==> config.mk <==
export PLATFORM = ihp-sg13g2
export DESIGN_NAME = button_debouncer
export DESIGN_NICKNAME = d
export VERILOG_FILES = /design/src/rtl/button_debouncer_pkg.sv /design/src/rtl/button_debouncer_cell.sv /design/src/rtl/button_debouncer.sv
export SDC_FILE = /design/constraint.sdc
export NUM_CORES = 1
export LEC_CHECK = 0
export ABC_CLOCK_PERIOD_IN_PS = 1800
export BUFFER_PORTS_ARGS = -buffer_cell sg13g2_buf_2
export CORE_MARGIN = 20
export CORE_UTILIZATION = 37
export DETAILED_ROUTE_END_ITERATION = 8
export HOLD_SLACK_MARGIN = 0.06
export PLACE_DENSITY_LB_ADDON = 0.2
export SLEW_MARGIN = 10
export SYNTH_ARGS = -nofsm -noshare
export SYNTH_HDL_FRONTEND = slang
export SYNTH_SLANG_ARGS = --single-unit
==> constraint.sdc <==
create_clock -name clk -period 1.8 [get_ports clk]
set_input_delay 0.36 -clock clk [delete_from_list [all_inputs] [get_ports clk]]
set_output_delay 0.36 -clock clk [all_outputs]
set_load 0.1 [all_outputs]
==> src/rtl/button_debouncer_pkg.sv <==
// Shared state encoding and decode helpers for the button debouncer.
// The include guard lets this file be pulled in by several compilation units.
`ifndef BUTTON_DEBOUNCER_PKG_SV
`define BUTTON_DEBOUNCER_PKG_SV

package button_debouncer_pkg;

    // Bit 1 of the encoding is the debounced level; bit 0 marks the stable states' neighbours.
    typedef enum logic [1:0] {
        DB_STABLE_LO = 2'b00,
        DB_PEND_HI   = 2'b01,
        DB_STABLE_HI = 2'b11,
        DB_PEND_LO   = 2'b10
    } db_state_e;

    function automatic logic db_is_pending(input db_state_e s);
        return (s == DB_PEND_HI) || (s == DB_PEND_LO);
    endfunction

    function automatic logic db_level(input db_state_e s);
        return (s == DB_STABLE_HI) || (s == DB_PEND_LO);
    endfunction

endpackage

`endif

==> src/rtl/button_debouncer_cell.sv <==
// One debounce channel: synchroniser chain, 4-state debounce FSM and stability counter.
// Optional auto-repeat gaps while held high are enabled with `define AUTOREPEAT_EN.
module button_debouncer_cell
    import button_debouncer_pkg::*;
#(
    parameter int SYNC_STAGES   = 2,
    parameter int CNT_W         = 20,
    parameter int STABLE_CYCLES = 500000,
    parameter int REPEAT_DELAY  = 1000000,
    parameter int REPEAT_PERIOD = 250000
) (
    input  logic      clk,
    input  logic      rst,
    input  logic      raw,
    output logic      level,
    output db_state_e state
);

    localparam logic [CNT_W-1:0] STABLE_LAST = CNT_W'(STABLE_CYCLES - 1);

    if (SYNC_STAGES < 2 || STABLE_CYCLES < 1 || REPEAT_DELAY < 1 || REPEAT_PERIOD < 2
        || STABLE_CYCLES > (2 ** CNT_W) - 1) begin : g_cfg_err
        $error("button_debouncer_cell: illegal parameter combination");
    end

    logic [SYNC_STAGES-1:0] sync_q;
    logic                   s;
    db_state_e              state_q, state_d;
    logic [CNT_W-1:0]       cnt_q, cnt_d;

    assign s = sync_q[SYNC_STAGES-1];

`ifdef AUTOREPEAT_EN
    localparam logic [CNT_W-1:0] DELAY_LAST  = CNT_W'(REPEAT_DELAY - 1);
    localparam logic [CNT_W-1:0] PERIOD_LAST = CNT_W'(REPEAT_PERIOD - 1);

    logic [CNT_W-1:0] rcnt_q, rcnt_d;
    logic             gap_q, gap_d;
    logic             rep_phase_q, rep_phase_d;
`endif

    // State register, counters and synchroniser.
    always_ff @(posedge clk) begin
        if (rst) begin
            sync_q  <= '0;
            state_q <= DB_STABLE_LO;
            cnt_q   <= '0;
`ifdef AUTOREPEAT_EN
            rcnt_q      <= '0;
            gap_q       <= 1'b0;
            rep_phase_q <= 1'b0;
`endif
        end else begin
            sync_q  <= {sync_q[SYNC_STAGES-2:0], raw};
            state_q <= state_d;
            cnt_q   <= cnt_d;
`ifdef AUTOREPEAT_EN
            rcnt_q      <= rcnt_d;
            gap_q       <= gap_d;
            rep_phase_q <= rep_phase_d;
`endif
        end
    end

    // Next-state and counter update.
    always_comb begin
        state_d = state_q;
        cnt_d   = cnt_q;
        case (state_q)
            DB_STABLE_LO: begin
                if (s) begin
                    state_d = DB_PEND_HI;
                    cnt_d   = '0;
                end
            end
            DB_PEND_HI: begin
                if (!s) begin
                    state_d = DB_STABLE_LO;
                end else if (cnt_q == STABLE_LAST) begin
                    state_d = DB_STABLE_HI;
                end else begin
                    cnt_d = cnt_q + 1'b1;
                end
            end
            DB_STABLE_HI: begin
                if (!s) begin
                    state_d = DB_PEND_LO;
                    cnt_d   = '0;
                end
            end
            DB_PEND_LO: begin
                if (s) begin
                    state_d = DB_STABLE_HI;
                end else if (cnt_q == STABLE_LAST) begin
                    state_d = DB_STABLE_LO;
                end else begin
                    cnt_d = cnt_q + 1'b1;
                end
            end
            default: begin
                state_d = DB_STABLE_LO;
                cnt_d   = '0;
            end
        endcase
    end

`ifdef AUTOREPEAT_EN
    // Repeat counter only runs while the channel stays in STABLE_HI; the first
    // interval is REPEAT_DELAY, every later one REPEAT_PERIOD.
    always_comb begin
        rcnt_d      = '0;
        gap_d       = 1'b0;
        rep_phase_d = 1'b0;
        if (state_q == DB_STABLE_HI && state_d == DB_STABLE_HI) begin
            rep_phase_d = rep_phase_q;
            if (rcnt_q == (rep_phase_q ? PERIOD_LAST : DELAY_LAST)) begin
                gap_d       = 1'b1;
                rep_phase_d = 1'b1;
            end else begin
                rcnt_d = rcnt_q + 1'b1;
            end
        end
    end
`endif

    // Outputs decode registered state only.
    always_comb begin
        state = state_q;
`ifdef AUTOREPEAT_EN
        level = db_level(state_q) & ~gap_q;
`else
        level = db_level(state_q);
`endif
    end

endmodule

==> src/rtl/button_debouncer.sv <==
// WIDTH independent push-button debouncers with a shared busy flag.
// Auto-repeat while held is enabled by `define AUTOREPEAT_EN.
module button_debouncer
    import button_debouncer_pkg::*;
#(
    parameter int WIDTH         = 1,
    parameter int SYNC_STAGES   = 2,
    parameter int CNT_W         = 20,
    parameter int STABLE_CYCLES = 500000,
    parameter int REPEAT_DELAY  = 1000000,
    parameter int REPEAT_PERIOD = 250000
) (
    input  logic             clk,
    input  logic             rst,
    input  logic [WIDTH-1:0] in,
    output logic [WIDTH-1:0] out,
    output logic             busy
);

    db_state_e        cell_state [WIDTH];
    logic [WIDTH-1:0] pend;

    for (genvar i = 0; i < WIDTH; i++) begin : g_ch
        button_debouncer_cell #(
            .SYNC_STAGES  (SYNC_STAGES),
            .CNT_W        (CNT_W),
            .STABLE_CYCLES(STABLE_CYCLES),
            .REPEAT_DELAY (REPEAT_DELAY),
            .REPEAT_PERIOD(REPEAT_PERIOD)
        ) u_cell (
            .clk  (clk),
            .rst  (rst),
            .raw  (in[i]),
            .level(out[i]),
            .state(cell_state[i])
        );

        assign pend[i] = db_is_pending(cell_state[i]);
    end

    // Every pend bit is a decode of a state flop, so busy carries no path from in.
    assign busy = |pend;

endmodule

==> results of run 1 <==
[power by group]
part,switching [mW],internal [mW]
clock network,0.111,0.102
logic,0.0231,0.0104
registers,0.00312,0.723
[cells in the final DEF (no fill, tap or decap), types with 2 or more instances in the layout]
cell / Yosys / routed
nand2_1: 10 / 10
mux2_1: 8 / 8
xnor2_1: 3 / 3
or3_1: 7 / 7
nor2b_2: 2 / 2
nand3_1: 10 / 10
nor3_1: 6 / 6
and2_1: 5 / 5
or2_1: 5 / 5
dfrbpq_1: 24 / 24
nand4_1: 10 / 10
buf_1: 2 / 8
and3_1: 3 / 3
nor2b_1: 8 / 8
o21ai_1: 6 / 6
inv_1: 10 / 10
buf_4: 0 / 5
nand2b_1: 4 / 4
a221oi_1: 3 / 3
xor2_1: 3 / 3
a21oi_1: 6 / 6
buf_2: 3 / 4
tiehi: 1 / 24
nor4_2: 2 / 2
nor4_1: 13 / 13
nor2_1: 16 / 16
[area by class of cell]
type                            instances  area share (%)
Multi-Input combinational cell        136           48.05
Sequential cell                        24           38.87
Tie cell                               24           5.759
Timing Repair Buffer                   12           3.119
Clock buffer                            5           2.400
Inverter                               10           1.800
[stage by stage]
stage	power, mW	worst slack, ns	instances	util (%)
final	0.9735	0.2362	211	42.10
after global routing	1.001	0.06271	211	42.10
after CTS	0.9804	0.2092	211	42.10
after detailed placement	0.7687	0.2245	206	41.09
after global placement	0.7675	0.2927	206	41.09
after floorplan	0.7624	0.2382	201	-
[metal layers]
metal / up-vias / share of wire, % / GRT usage (%)
Metal1: 699 / - / -
Metal2: 577 / 56 / 10.58
Metal3: 13 / 43 / 6.801
Metal4: 0 / 0.63 / 0
Metal5: - / 0 / 0
[registers in the layout, indices dropped and copies added (netlist names)]
name / flops
g_ch.u_cell.state: 2
g_ch.u_cell.sync_q: 2
g_ch.u_cell.cnt_q: 20
[logic make-up (layout without fill, tap and decap cells)]
kind of cell / after synthesis / after routing / share of synthesized area [%]
flops: 24 / 24 / 42.30
other cells: 1 / 24 / 0.2611
buf+inv: 17 / 27 / 5.157
simple gates: 105 / 105 / 37.34
compound gates: 16 / 16 / 5.873
xor+xnor: 6 / 6 / 3.133
mux: 9 / 9 / 5.940
[worst max-delay path: stages, from the launching register on]
cell,delay (ns)
dfrbpq_1,0.24
nand4_1,0.36
nor4_1,0.48
nand3_1,0.18
xor2_1,0.12
nor2_1,0.05
[path summary, 6_finish.rpt]
check / start / end / depth (start not counted)
min: g_ch[0].u_cell.sync_q[0] / g_ch[0].u_cell.sync_q[1] / 1
max reg2reg: g_ch[0].u_cell.cnt_q[5] / g_ch[0].u_cell.cnt_q[13] / 5
max: g_ch[0].u_cell.cnt_q[5] / g_ch[0].u_cell.cnt_q[13] / 5
min reg2reg: g_ch[0].u_cell.sync_q[0] / g_ch[0].u_cell.sync_q[1] / 1
==> flow_summary.json, run 1 <==
{
  "outcome": "finished clean",
  "ant_nets": 0,
  "post_dp_cell_area_um2": 2952,
  "fillCellCount": 462,
  "power.leakage_nw": 263.9,
  "wl_metal2_mm": 2.600,
  "synth_top_area_share_pct": 42.30,
  "seq_area_um2": 1176,
  "syn_inst": 178,
  "grtUsageTotal_pct": 4.227,
  "cts_tree": "built",
  "max-clock-path-buffers": 2,
  "clkSinkCount": 24,
  "yosysMostFrequentCell": "dfrbpq_1",
  "rsz0062_at_grt": "no",
  "cts-buffers-inserted": 5,
  "relSlewSlack_pct": 81.86,
  "rows": 22,
  "cts_setup_buffers": 0,
  "endpoint_kind": "register",
  "cp.required_ns": 1.87,
  "rrSetupSlack_ns": 0.24,
  "grt_max_degree": 9,
  "dr_wl_metal3_mm": 1.972,
  "taps": 0,
  "vias": 1289,
  "drt_wl_total_mm": 4.602,
  "cts_root_buf": "buf_4",
  "drive_above_1_share_pct": 8.531,
  "cts_resized": 0,
  "min_period_ns": 1.564,
  "clock_skew_ns": 0.002567,
  "multi_input_area_um2": 1453,
  "slew_violations": 0,
  "crit_fanout": 6,
  "start_util_pct": 38.69,
  "syn-mean-instance-area_um2": 15.62,
  "die_w_um": 126.7,
  "yosys-top-cells-count": "dfrbpq_1 (24), nor2_1 (16), nor4_1 (13)",
  "final_area_um2": 3025,
  "pin_count": 5,
  "setup_tns_ns": 0,
  "arrival_ns": 1.64,
  "synth-main-ff-cell": "dfrbpq_1",
  "hold_class": "register to register",
  "max_freq_mhz": 639.5,
  "setup_violations": 0,
  "maxCapViolations": 0,
  "hold_violations": 0,
  "drt-initial-drc-count": 59,
  "irDropWorstVdd_uv": 1891,
  "clkTransAtPathRegs_ns": 0.04,
  "core_um2": 7185,
  "htreeDepth": 2,
  "grt_pass1_wl_mm": 7.689,
  "ctsHoldBuffers": 0,
  "synth_cell_type_count": 32,
  "fin_hold_ws_ns": 0.2616,
  "port_buffers": 4,
  "fp.dieH_um": 126.7,
  "tightest_slew_ns": 0.4548,
  "clk_latency_ns": 0.19,
  "nets": 216,
  "wl_metal4_um": 29,
  "synth_top_cells_by_area": "dfrbpq_1 (42%), mux2_1 (5.2%), nor4_1 (5.1%), nor2_1 (4.2%), nand4_1 (3.9%)",
  "grt_overflow": 0,
  "drc": 0,
  "area_growth_pct": 8.812,
  "fp.dieArea_um2": 16050,
  "antenna_cells": 0,
  "p_per_area_nw_per_um2": 321.9,
  "routedWlPerCell_um": 21.81,
  "dr.pass1.iters": 4,
  "ys_seq_elements": 24,
  "routed_via_density": 6.109,
  "ys_warn_count": 1,
  "synth-seq-area-share_pct": 42.30,
  "yosysTopAreaCell": "dfrbpq_1",
  "antenna_found_initial": 0,
  "critPathKind": "register to register",
  "drv_fanout": 0,
  "grt_pass1_vias": 1337,
  "period_share_pct": 86.88,
  "critPathLaunchType": "register",
  "gp_congestion": 0.4531,
  "hpwl_mm": 3.558,
  "synth_area_um2": 2780
}
Power figures use the tool's default switching activity.
==> run 2: changes to the inputs <==
Settings changed: ABC_AREA set to 1.
==> run 2 against run 1 <==
Compared with the run above: via count decreased by 15%; clock power fell by 2%; first-iteration DRC count grew 8.5%; setup slack better by 0.27 ns; maximum frequency increased by 21%; register-to-register slack better by 0.27 ns; global-route usage fell by 0.53 points; design area decreased by 10%; die area shrank 8.8%; area after synthesis fell by 13%; sequential cell count unchanged; utilization grew 2.3 points.
==> flow_summary.json, run 2 <==
{
  "drt-initial-drc-count": 64,
  "dp.cells": 205,
  "synth_top_area_share_pct": 48.47,
  "mostFrequentLayoutCells": "nor2_1 (32), nand2_1 (30), dfrbpq_1 (24), tiehi (24), inv_1 (22)",
  "seq_area_um2": 1176,
  "taps": 0,
  "maxCapViolations": 0,
  "relSlewSlack_pct": 89.43,
  "yosysMostFrequentCell": "nor2_1",
  "routedWlPerCell_um": 16.40,
  "total_power_mw": 0.9580,
  "cts_resized": 0,
  "pin_count": 5,
  "nets": 215,
  "synth_area_um2": 2426,
  "cts-buffers-inserted": 5,
  "yosysTopAreaCell": "dfrbpq_1",
  "tightest_slew_ns": 0.2651,
  "p_per_area_nw_per_um2": 353.6,
  "post_dp_cell_area_um2": 2636,
  "fp.dieH_um": 121.0,
  "crit_fanout": 6,
  "arrival_ns": 1.38,
  "antenna_cells": 0,
  "hold_class": "register to register",
  "fillCellCount": 388,
  "clock_skew_ns": 0.0007967,
  "final_area_um2": 2709,
  "drive_above_1_share_pct": 11.43,
  "top_register": "g_ch.u_cell.cnt_q",
  "htreeDepth": 2,
  "core_um2": 6096,
  "area_growth_pct": 11.67,
  "crit_path_max_incr_delay_ns": 0.20,
  "ant_nets": 0,
  "ctsHoldBuffers": 0,
  "vias": 1095,
  "hpwl_mm": 2.765,
  "synth-main-ff-cell": "dfrbpq_1",
  "grt_overflow": 0,
  "period_share_pct": 71.98,
  "cpMostUsedCell": "nor2_1",
  "grt_pass1_vias": 1138,
  "setup_tns_ns": 0,
  "ys_seq_elements": 24,
  "crit_slowest_cell": "dfrbpq_1",
  "layoutNonFillerInstCount": 210,
  "fp.dieArea_um2": 14630,
  "port_buffers": 4,
  "power.leakage_nw": 215.5,
  "crit_buf_inv": 3,
  "cp.required_ns": 1.88,
  "syn-mean-instance-area_um2": 13.71,
  "die_w_um": 121.0,
  "drv_fanout": 0,
  "grt_pass1_wl_mm": 5.918,
  "clkTransAtPathRegs_ns": 0.04,
  "min_period_ns": 1.296,
  "slew_violations": 0,
  "routed_via_density": 5.214,
  "max-clock-path-buffers": 2,
  "path_cells": "nor2_1, inv_1, nor2_1, nand2_1, nor2b_1, nand3_1, nand2_2, buf_1, nor2_2, inv_2, nor3_2, nor2_1, nor2_2",
  "outcome": "finished clean",
  "antenna_found_initial": 0,
  "clkSinkCount": 24,
  "rsz0062_at_grt": "no",
  "cts_setup_buffers": 0,
  "drc": 0,
  "grt_max_degree": 9,
  "start_util_pct": 39.79,
  "synth-seq-area-share_pct": 48.47,
  "largest_register_ffs": 20,
  "multi_input_area_um2": 1116,
  "cts_tree": "built",
  "endpoint_kind": "register",
  "syn_inst": 177,
  "ys_warn_count": 1,
  "hold_violations": 0,
  "layout_setup_ws_ns": 0.5043,
  "max_freq_mhz": 771.8,
  "drt_wl_total_mm": 3.445,
  "irDropWorstVdd_uv": 2754,
  "grtUsageTotal_pct": 3.696,
  "rows": 20,
  "critPathLaunchType": "register",
  "synth_top_cells_by_area": "dfrbpq_1 (48%), nor2_1 (9.6%), nand2_1 (9.0%), inv_1 (4.9%), nor3_1 (4.9%)",
  "critPathKind": "register to register",
  "gp_congestion": 0.4631,
  "setup_violations": 0,
  "dp_slack_ns": 0.5089,
  "clk_latency_ns": 0.19,
  "dr.pass1.iters": 4,
  "cts_root_buf": "buf_4",
  "layout_commonest_cell": "nor2_1",
  "yosys-top-cells-count": "nor2_1 (32), nand2_1 (30), dfrbpq_1 (24)",
  "synth_cell_type_count": 20,
  "cpLargestDelayFamily": "simple AND/OR/NAND/NOR gates"
}
## run 2: changes by cell type in the layout (fill, tap and decap cells not counted), moves of 8 or more
cell     delta
nor4_1     -12
nor2_1     +16
nand4_1     -8
mux2_1      -8
inv_1      +12
nand2_1    +20
## run 2: path summary, 6_finish.rpt
check	from	slack, ns	cells after the start	to
setup / recovery	g_ch[0].u_cell.cnt_q[9]	0.50	13	g_ch[0].u_cell.cnt_q[12]
hold / removal	g_ch[0].u_cell.sync_q[0]	0.27	1	g_ch[0].u_cell.sync_q[1]
setup reg to reg	g_ch[0].u_cell.cnt_q[9]	0.50	13	g_ch[0].u_cell.cnt_q[12]
hold reg to reg	g_ch[0].u_cell.sync_q[0]	0.27	1	g_ch[0].u_cell.sync_q[1]
## run 2: through the flow
stage	hold WS [ns]	utilization, %
floorplan	0.2432	-
global placement	0.2531	43.24
detailed placement	0.2581	43.24
CTS	0.2718	44.43
global route	0.2806	44.43
finish	0.2680	44.43
## run 2: kinds of logic (layout without fill, tap and decap cells)
logic type                after synthesis  after routing  synth area share, %
and+or+nand+nor                       108            108                37.55
DFF                                    24             24                48.47
buffers and inverters                  23             33                5.236
AOI/OAI and AO/OA                      19             19                7.255
xor gates and xnor gates                2              2                1.197
other                                   1             24               0.2992
## run 2: layout make-up
| class | instances | area share (%) |
|---|---|---|
| Sequential cell | 24 | 43.40 |
| Multi-Input combinational cell | 129 | 41.19 |
| Tie cell | 24 | 6.430 |
| Inverter | 23 | 4.689 |
| Clock buffer | 5 | 2.679 |
| Timing Repair Buffer | 5 | 1.608 |
## run 2: layer usage
| metal | vias to the layer above | GRT usage [%] | wire length [um] |
|---|---|---|---|
| Metal5 | - | 0 | 0 |
| Metal4 | 0 | 0 | 60 |
| Metal3 | 11 | 6.305 | 1575 |
| Metal1 | 626 | - | - |
| Metal2 | 458 | 8.763 | 1810 |
## run 2: power breakdown
| part | internal (mW) | switching [mW] |
|---|---|---|
| logic | 0.00626 | 0.0201 |
| clock network | 0.102 | 0.106 |
| registers | 0.722 | 0.00110 |
==> run 3: changes to the inputs <==
Settings changed: ABC_AREA 1 to 0, ABC_CLOCK_PERIOD_IN_PS 1800 to 1100.
Clock period 1.8 ns to 1.1 ns, I/O delays scaled along.
==> run 3 against run 2 <==
Compared with the run above: the run now ends with negative setup slack unresolved; sequential power increased by 65%; sequential share of layout area decreased by 12 points; cell count grew 34%; design area is 43% higher; total power up 73%; combinational power grew to 2.6 times the previous value.
==> flow_summary.json, run 3 (synthesized netlist as in run 1, its figures left out) <==
{
  "use_metal3_pct": 7.047,
  "max_freq_mhz": 811.3,
  "dp.cells": 263,
  "grt_overflow": 0,
  "crit_path_max_incr_delay_ns": 0.20,
  "r2r_cells": 6,
  "gp_congestion": 0.4531,
  "grtUsagemetal2_pct": 14.07,
  "cpMostUsedCell": "nor2b_1",
  "relSlewSlack_pct": 91.37,
  "endpoint_kind": "register",
  "crit_fanout": 4,
  "drt_wl_total_mm": 5.805,
  "top_register": "g_ch.u_cell.cnt_q",
  "irDropWorstVdd_uv": 3293,
  "layoutNonFillerInstCount": 282,
  "pin_count": 5,
  "port_buffers": 4,
  "violations": "negative setup slack",
  "ant_nets": 0,
  "clkSinkCount": 24,
  "clock_skew_ns": 0.003592,
  "critPathLaunchType": "register",
  "tightest_slew_ns": 0.2165,
  "clkTransAtPathRegs_ns": 0.05,
  "cp.required_ns": 1.18,
  "largest_register_ffs": 20,
  "r2r_start": "g_ch[0].u_cell.cnt_q[4]",
  "use_metal4_pct": 0.2086,
  "grt_pass1_vias": 1514,
  "start_util_pct": 38.69,
  "post_dp_cell_area_um2": 3544,
  "period_share_pct": 112.1,
  "p_per_area_nw_per_um2": 428.6,
  "power.leakage_nw": 221.9,
  "grt.busiest_layer": "Metal2",
  "slew_violations": 0,
  "path_cells": "nor2b_1, nor2b_1, nand4_1, buf_2, a221oi_1, or3_1",
  "p_int_mw": 1.408,
  "final_area_um2": 3866,
  "routedWlPerCell_um": 20.59,
  "fp.dieArea_um2": 16050,
  "fin_hold_ws_ns": 0.1787,
  "max-clock-path-buffers": 2,
  "hold_class": "primary input to register",
  "critPathKind": "register to register",
  "routed_via_density": 5.582,
  "seq_area_um2": 1199,
  "dr.pass1.iters": 4,
  "net-switching-power_mw": 0.2487,
  "setup_violations": 19,
  "htreeDepth": 2,
  "swShare_pct": 15.00,
  "min_period_ns": 1.233,
  "r2r-end": "g_ch[0].u_cell.cnt_q[15]",
  "layout_commonest_cell": "buf_1",
  "drive_above_1_share_pct": 26.24,
  "cts_root_buf": "buf_4",
  "rsz0062_at_grt": "yes",
  "sequentialPowerShare_pct": 71.7,
  "nets": 284,
  "hold_depth": 2,
  "clk_latency_ns": 0.19,
  "pwr-share-comb_pct": 4.2,
  "drc": 0,
  "utilization_pct": 53.81,
  "mostFrequentLayoutCells": "buf_1 (60), tiehi (24), nor2_1 (15)",
  "rows": 22,
  "fillCellCount": 416,
  "outcome": "finished with violations",
  "grtUsageTotal_pct": 5.093,
  "layout_setup_ws_ns": -0.1326,
  "total_power_mw": 1.657,
  "clkPwrFrac_pct": 24.1,
  "grt_max_degree": 9,
  "cts_tree": "built",
  "arrival_ns": 1.31,
  "antenna_cells": 0,
  "rrSetupSlack_ns": -0.13,
  "fp.dieH_um": 126.7,
  "maxCapViolations": 0,
  "crit_slowest_cell": "dfrbpq_2",
  "whs_endpoint": "g_ch[0].u_cell.sync_q[0]",
  "die_w_um": 126.7,
  "hpwl_mm": 4.409,
  "multi_input_area_um2": 1626,
  "antenna_found_initial": 0,
  "core_um2": 7185,
  "grt_pass1_wl_mm": 9.165,
  "hold_violations": 0,
  "drt-initial-drc-count": 90,
  "taps": 0,
  "area_growth_pct": 39.10,
  "drv_fanout": 0,
  "min_from": "in",
  "vias": 1574,
  "cts-buffers-inserted": 5
}
[run 3: cell types whose count changed in the layout (fill, tap and decap cells not counted), sizes merged, moves of 6 or more]
cell | previous run | this run
nor2 | 38 | 17
nor4 | 1 | 15
inv | 23 | 10
mux2 | 0 | 9
nand2 | 35 | 10
nor3 | 15 | 7
or3 | 0 | 7
a21oi | 12 | 6
buf | 10 | 88
nand4 | 2 | 10
[run 3: critical path, delay by kind of cell, from the launching register on]
family          cells  cell delay [ns]
buf+inv             1             0.12
simple gates        4             0.60
flops               1             0.20
compound gates      1             0.19
[run 3: layout make-up]
cell class | count | area share (%)
clock buffers | 8 | 2.440
inverters | 10 | 1.455
flip-flops and latches | 24 | 31.02
repair buffers | 80 | 18.54
multi-input cells | 136 | 42.05
tie cells | 24 | 4.505
[run 3: how the worst max path moves through the flow]
stage	endpoint	slack (ns)	startpoint
2_1_floorplan	g_ch[0].u_cell.cnt_q[13]	-0.16	g_ch[0].u_cell.state[1]
3_3_place_gp	g_ch[0].u_cell.cnt_q[9]	-0.13	g_ch[0].u_cell.cnt_q[3]
5_1_grt	g_ch[0].u_cell.cnt_q[15]	-0.19	g_ch[0].u_cell.cnt_q[4]
3_5_place_dp	g_ch[0].u_cell.cnt_q[15]	-0.14	g_ch[0].u_cell.cnt_q[16]
6_report	g_ch[0].u_cell.cnt_q[15]	-0.13	g_ch[0].u_cell.cnt_q[4]
4_1_cts	g_ch[0].u_cell.cnt_q[6]	-0.11	g_ch[0].u_cell.cnt_q[3]
[run 3: per-stage QoR]
step                worst slack (ns)  setup TNS (ns)
finish                       -0.1326          -1.461
detailed placement           -0.1443          -1.644
floorplan                    -0.1577          -2.097
global route                 -0.1878          -2.996
CTS                          -0.1108          -1.453
global placement             -0.1256          -1.225
[run 3: power by group through the flow]
stage | clock network, mW | registers, mW | logic (mW)
final | 0.400 | 1.19 | 0.0695
after global routing | 0.440 | 1.19 | 0.0783
after CTS | 0.416 | 1.19 | 0.0669
after detailed placement | 0 | 1.20 | 0.0662
after global placement | 0 | 1.20 | 0.0640
after floorplan | 0 | 1.20 | 0.0602
[run 3: what timing repair did]
item                       4_1_cts  5_1_grt
setup endpoints to repair       19       22
gates resized for setup         15       11
pin swaps                       20       18
setup buffers                    8        3
hold buffers                     0        0
[run 3: metal layers]
metal   routed length, um  vias to the layer above
Metal2               3361                      696
Metal1                  -                      839
Metal5                  0                        -
Metal4                236                        0
Metal3               2207                       39
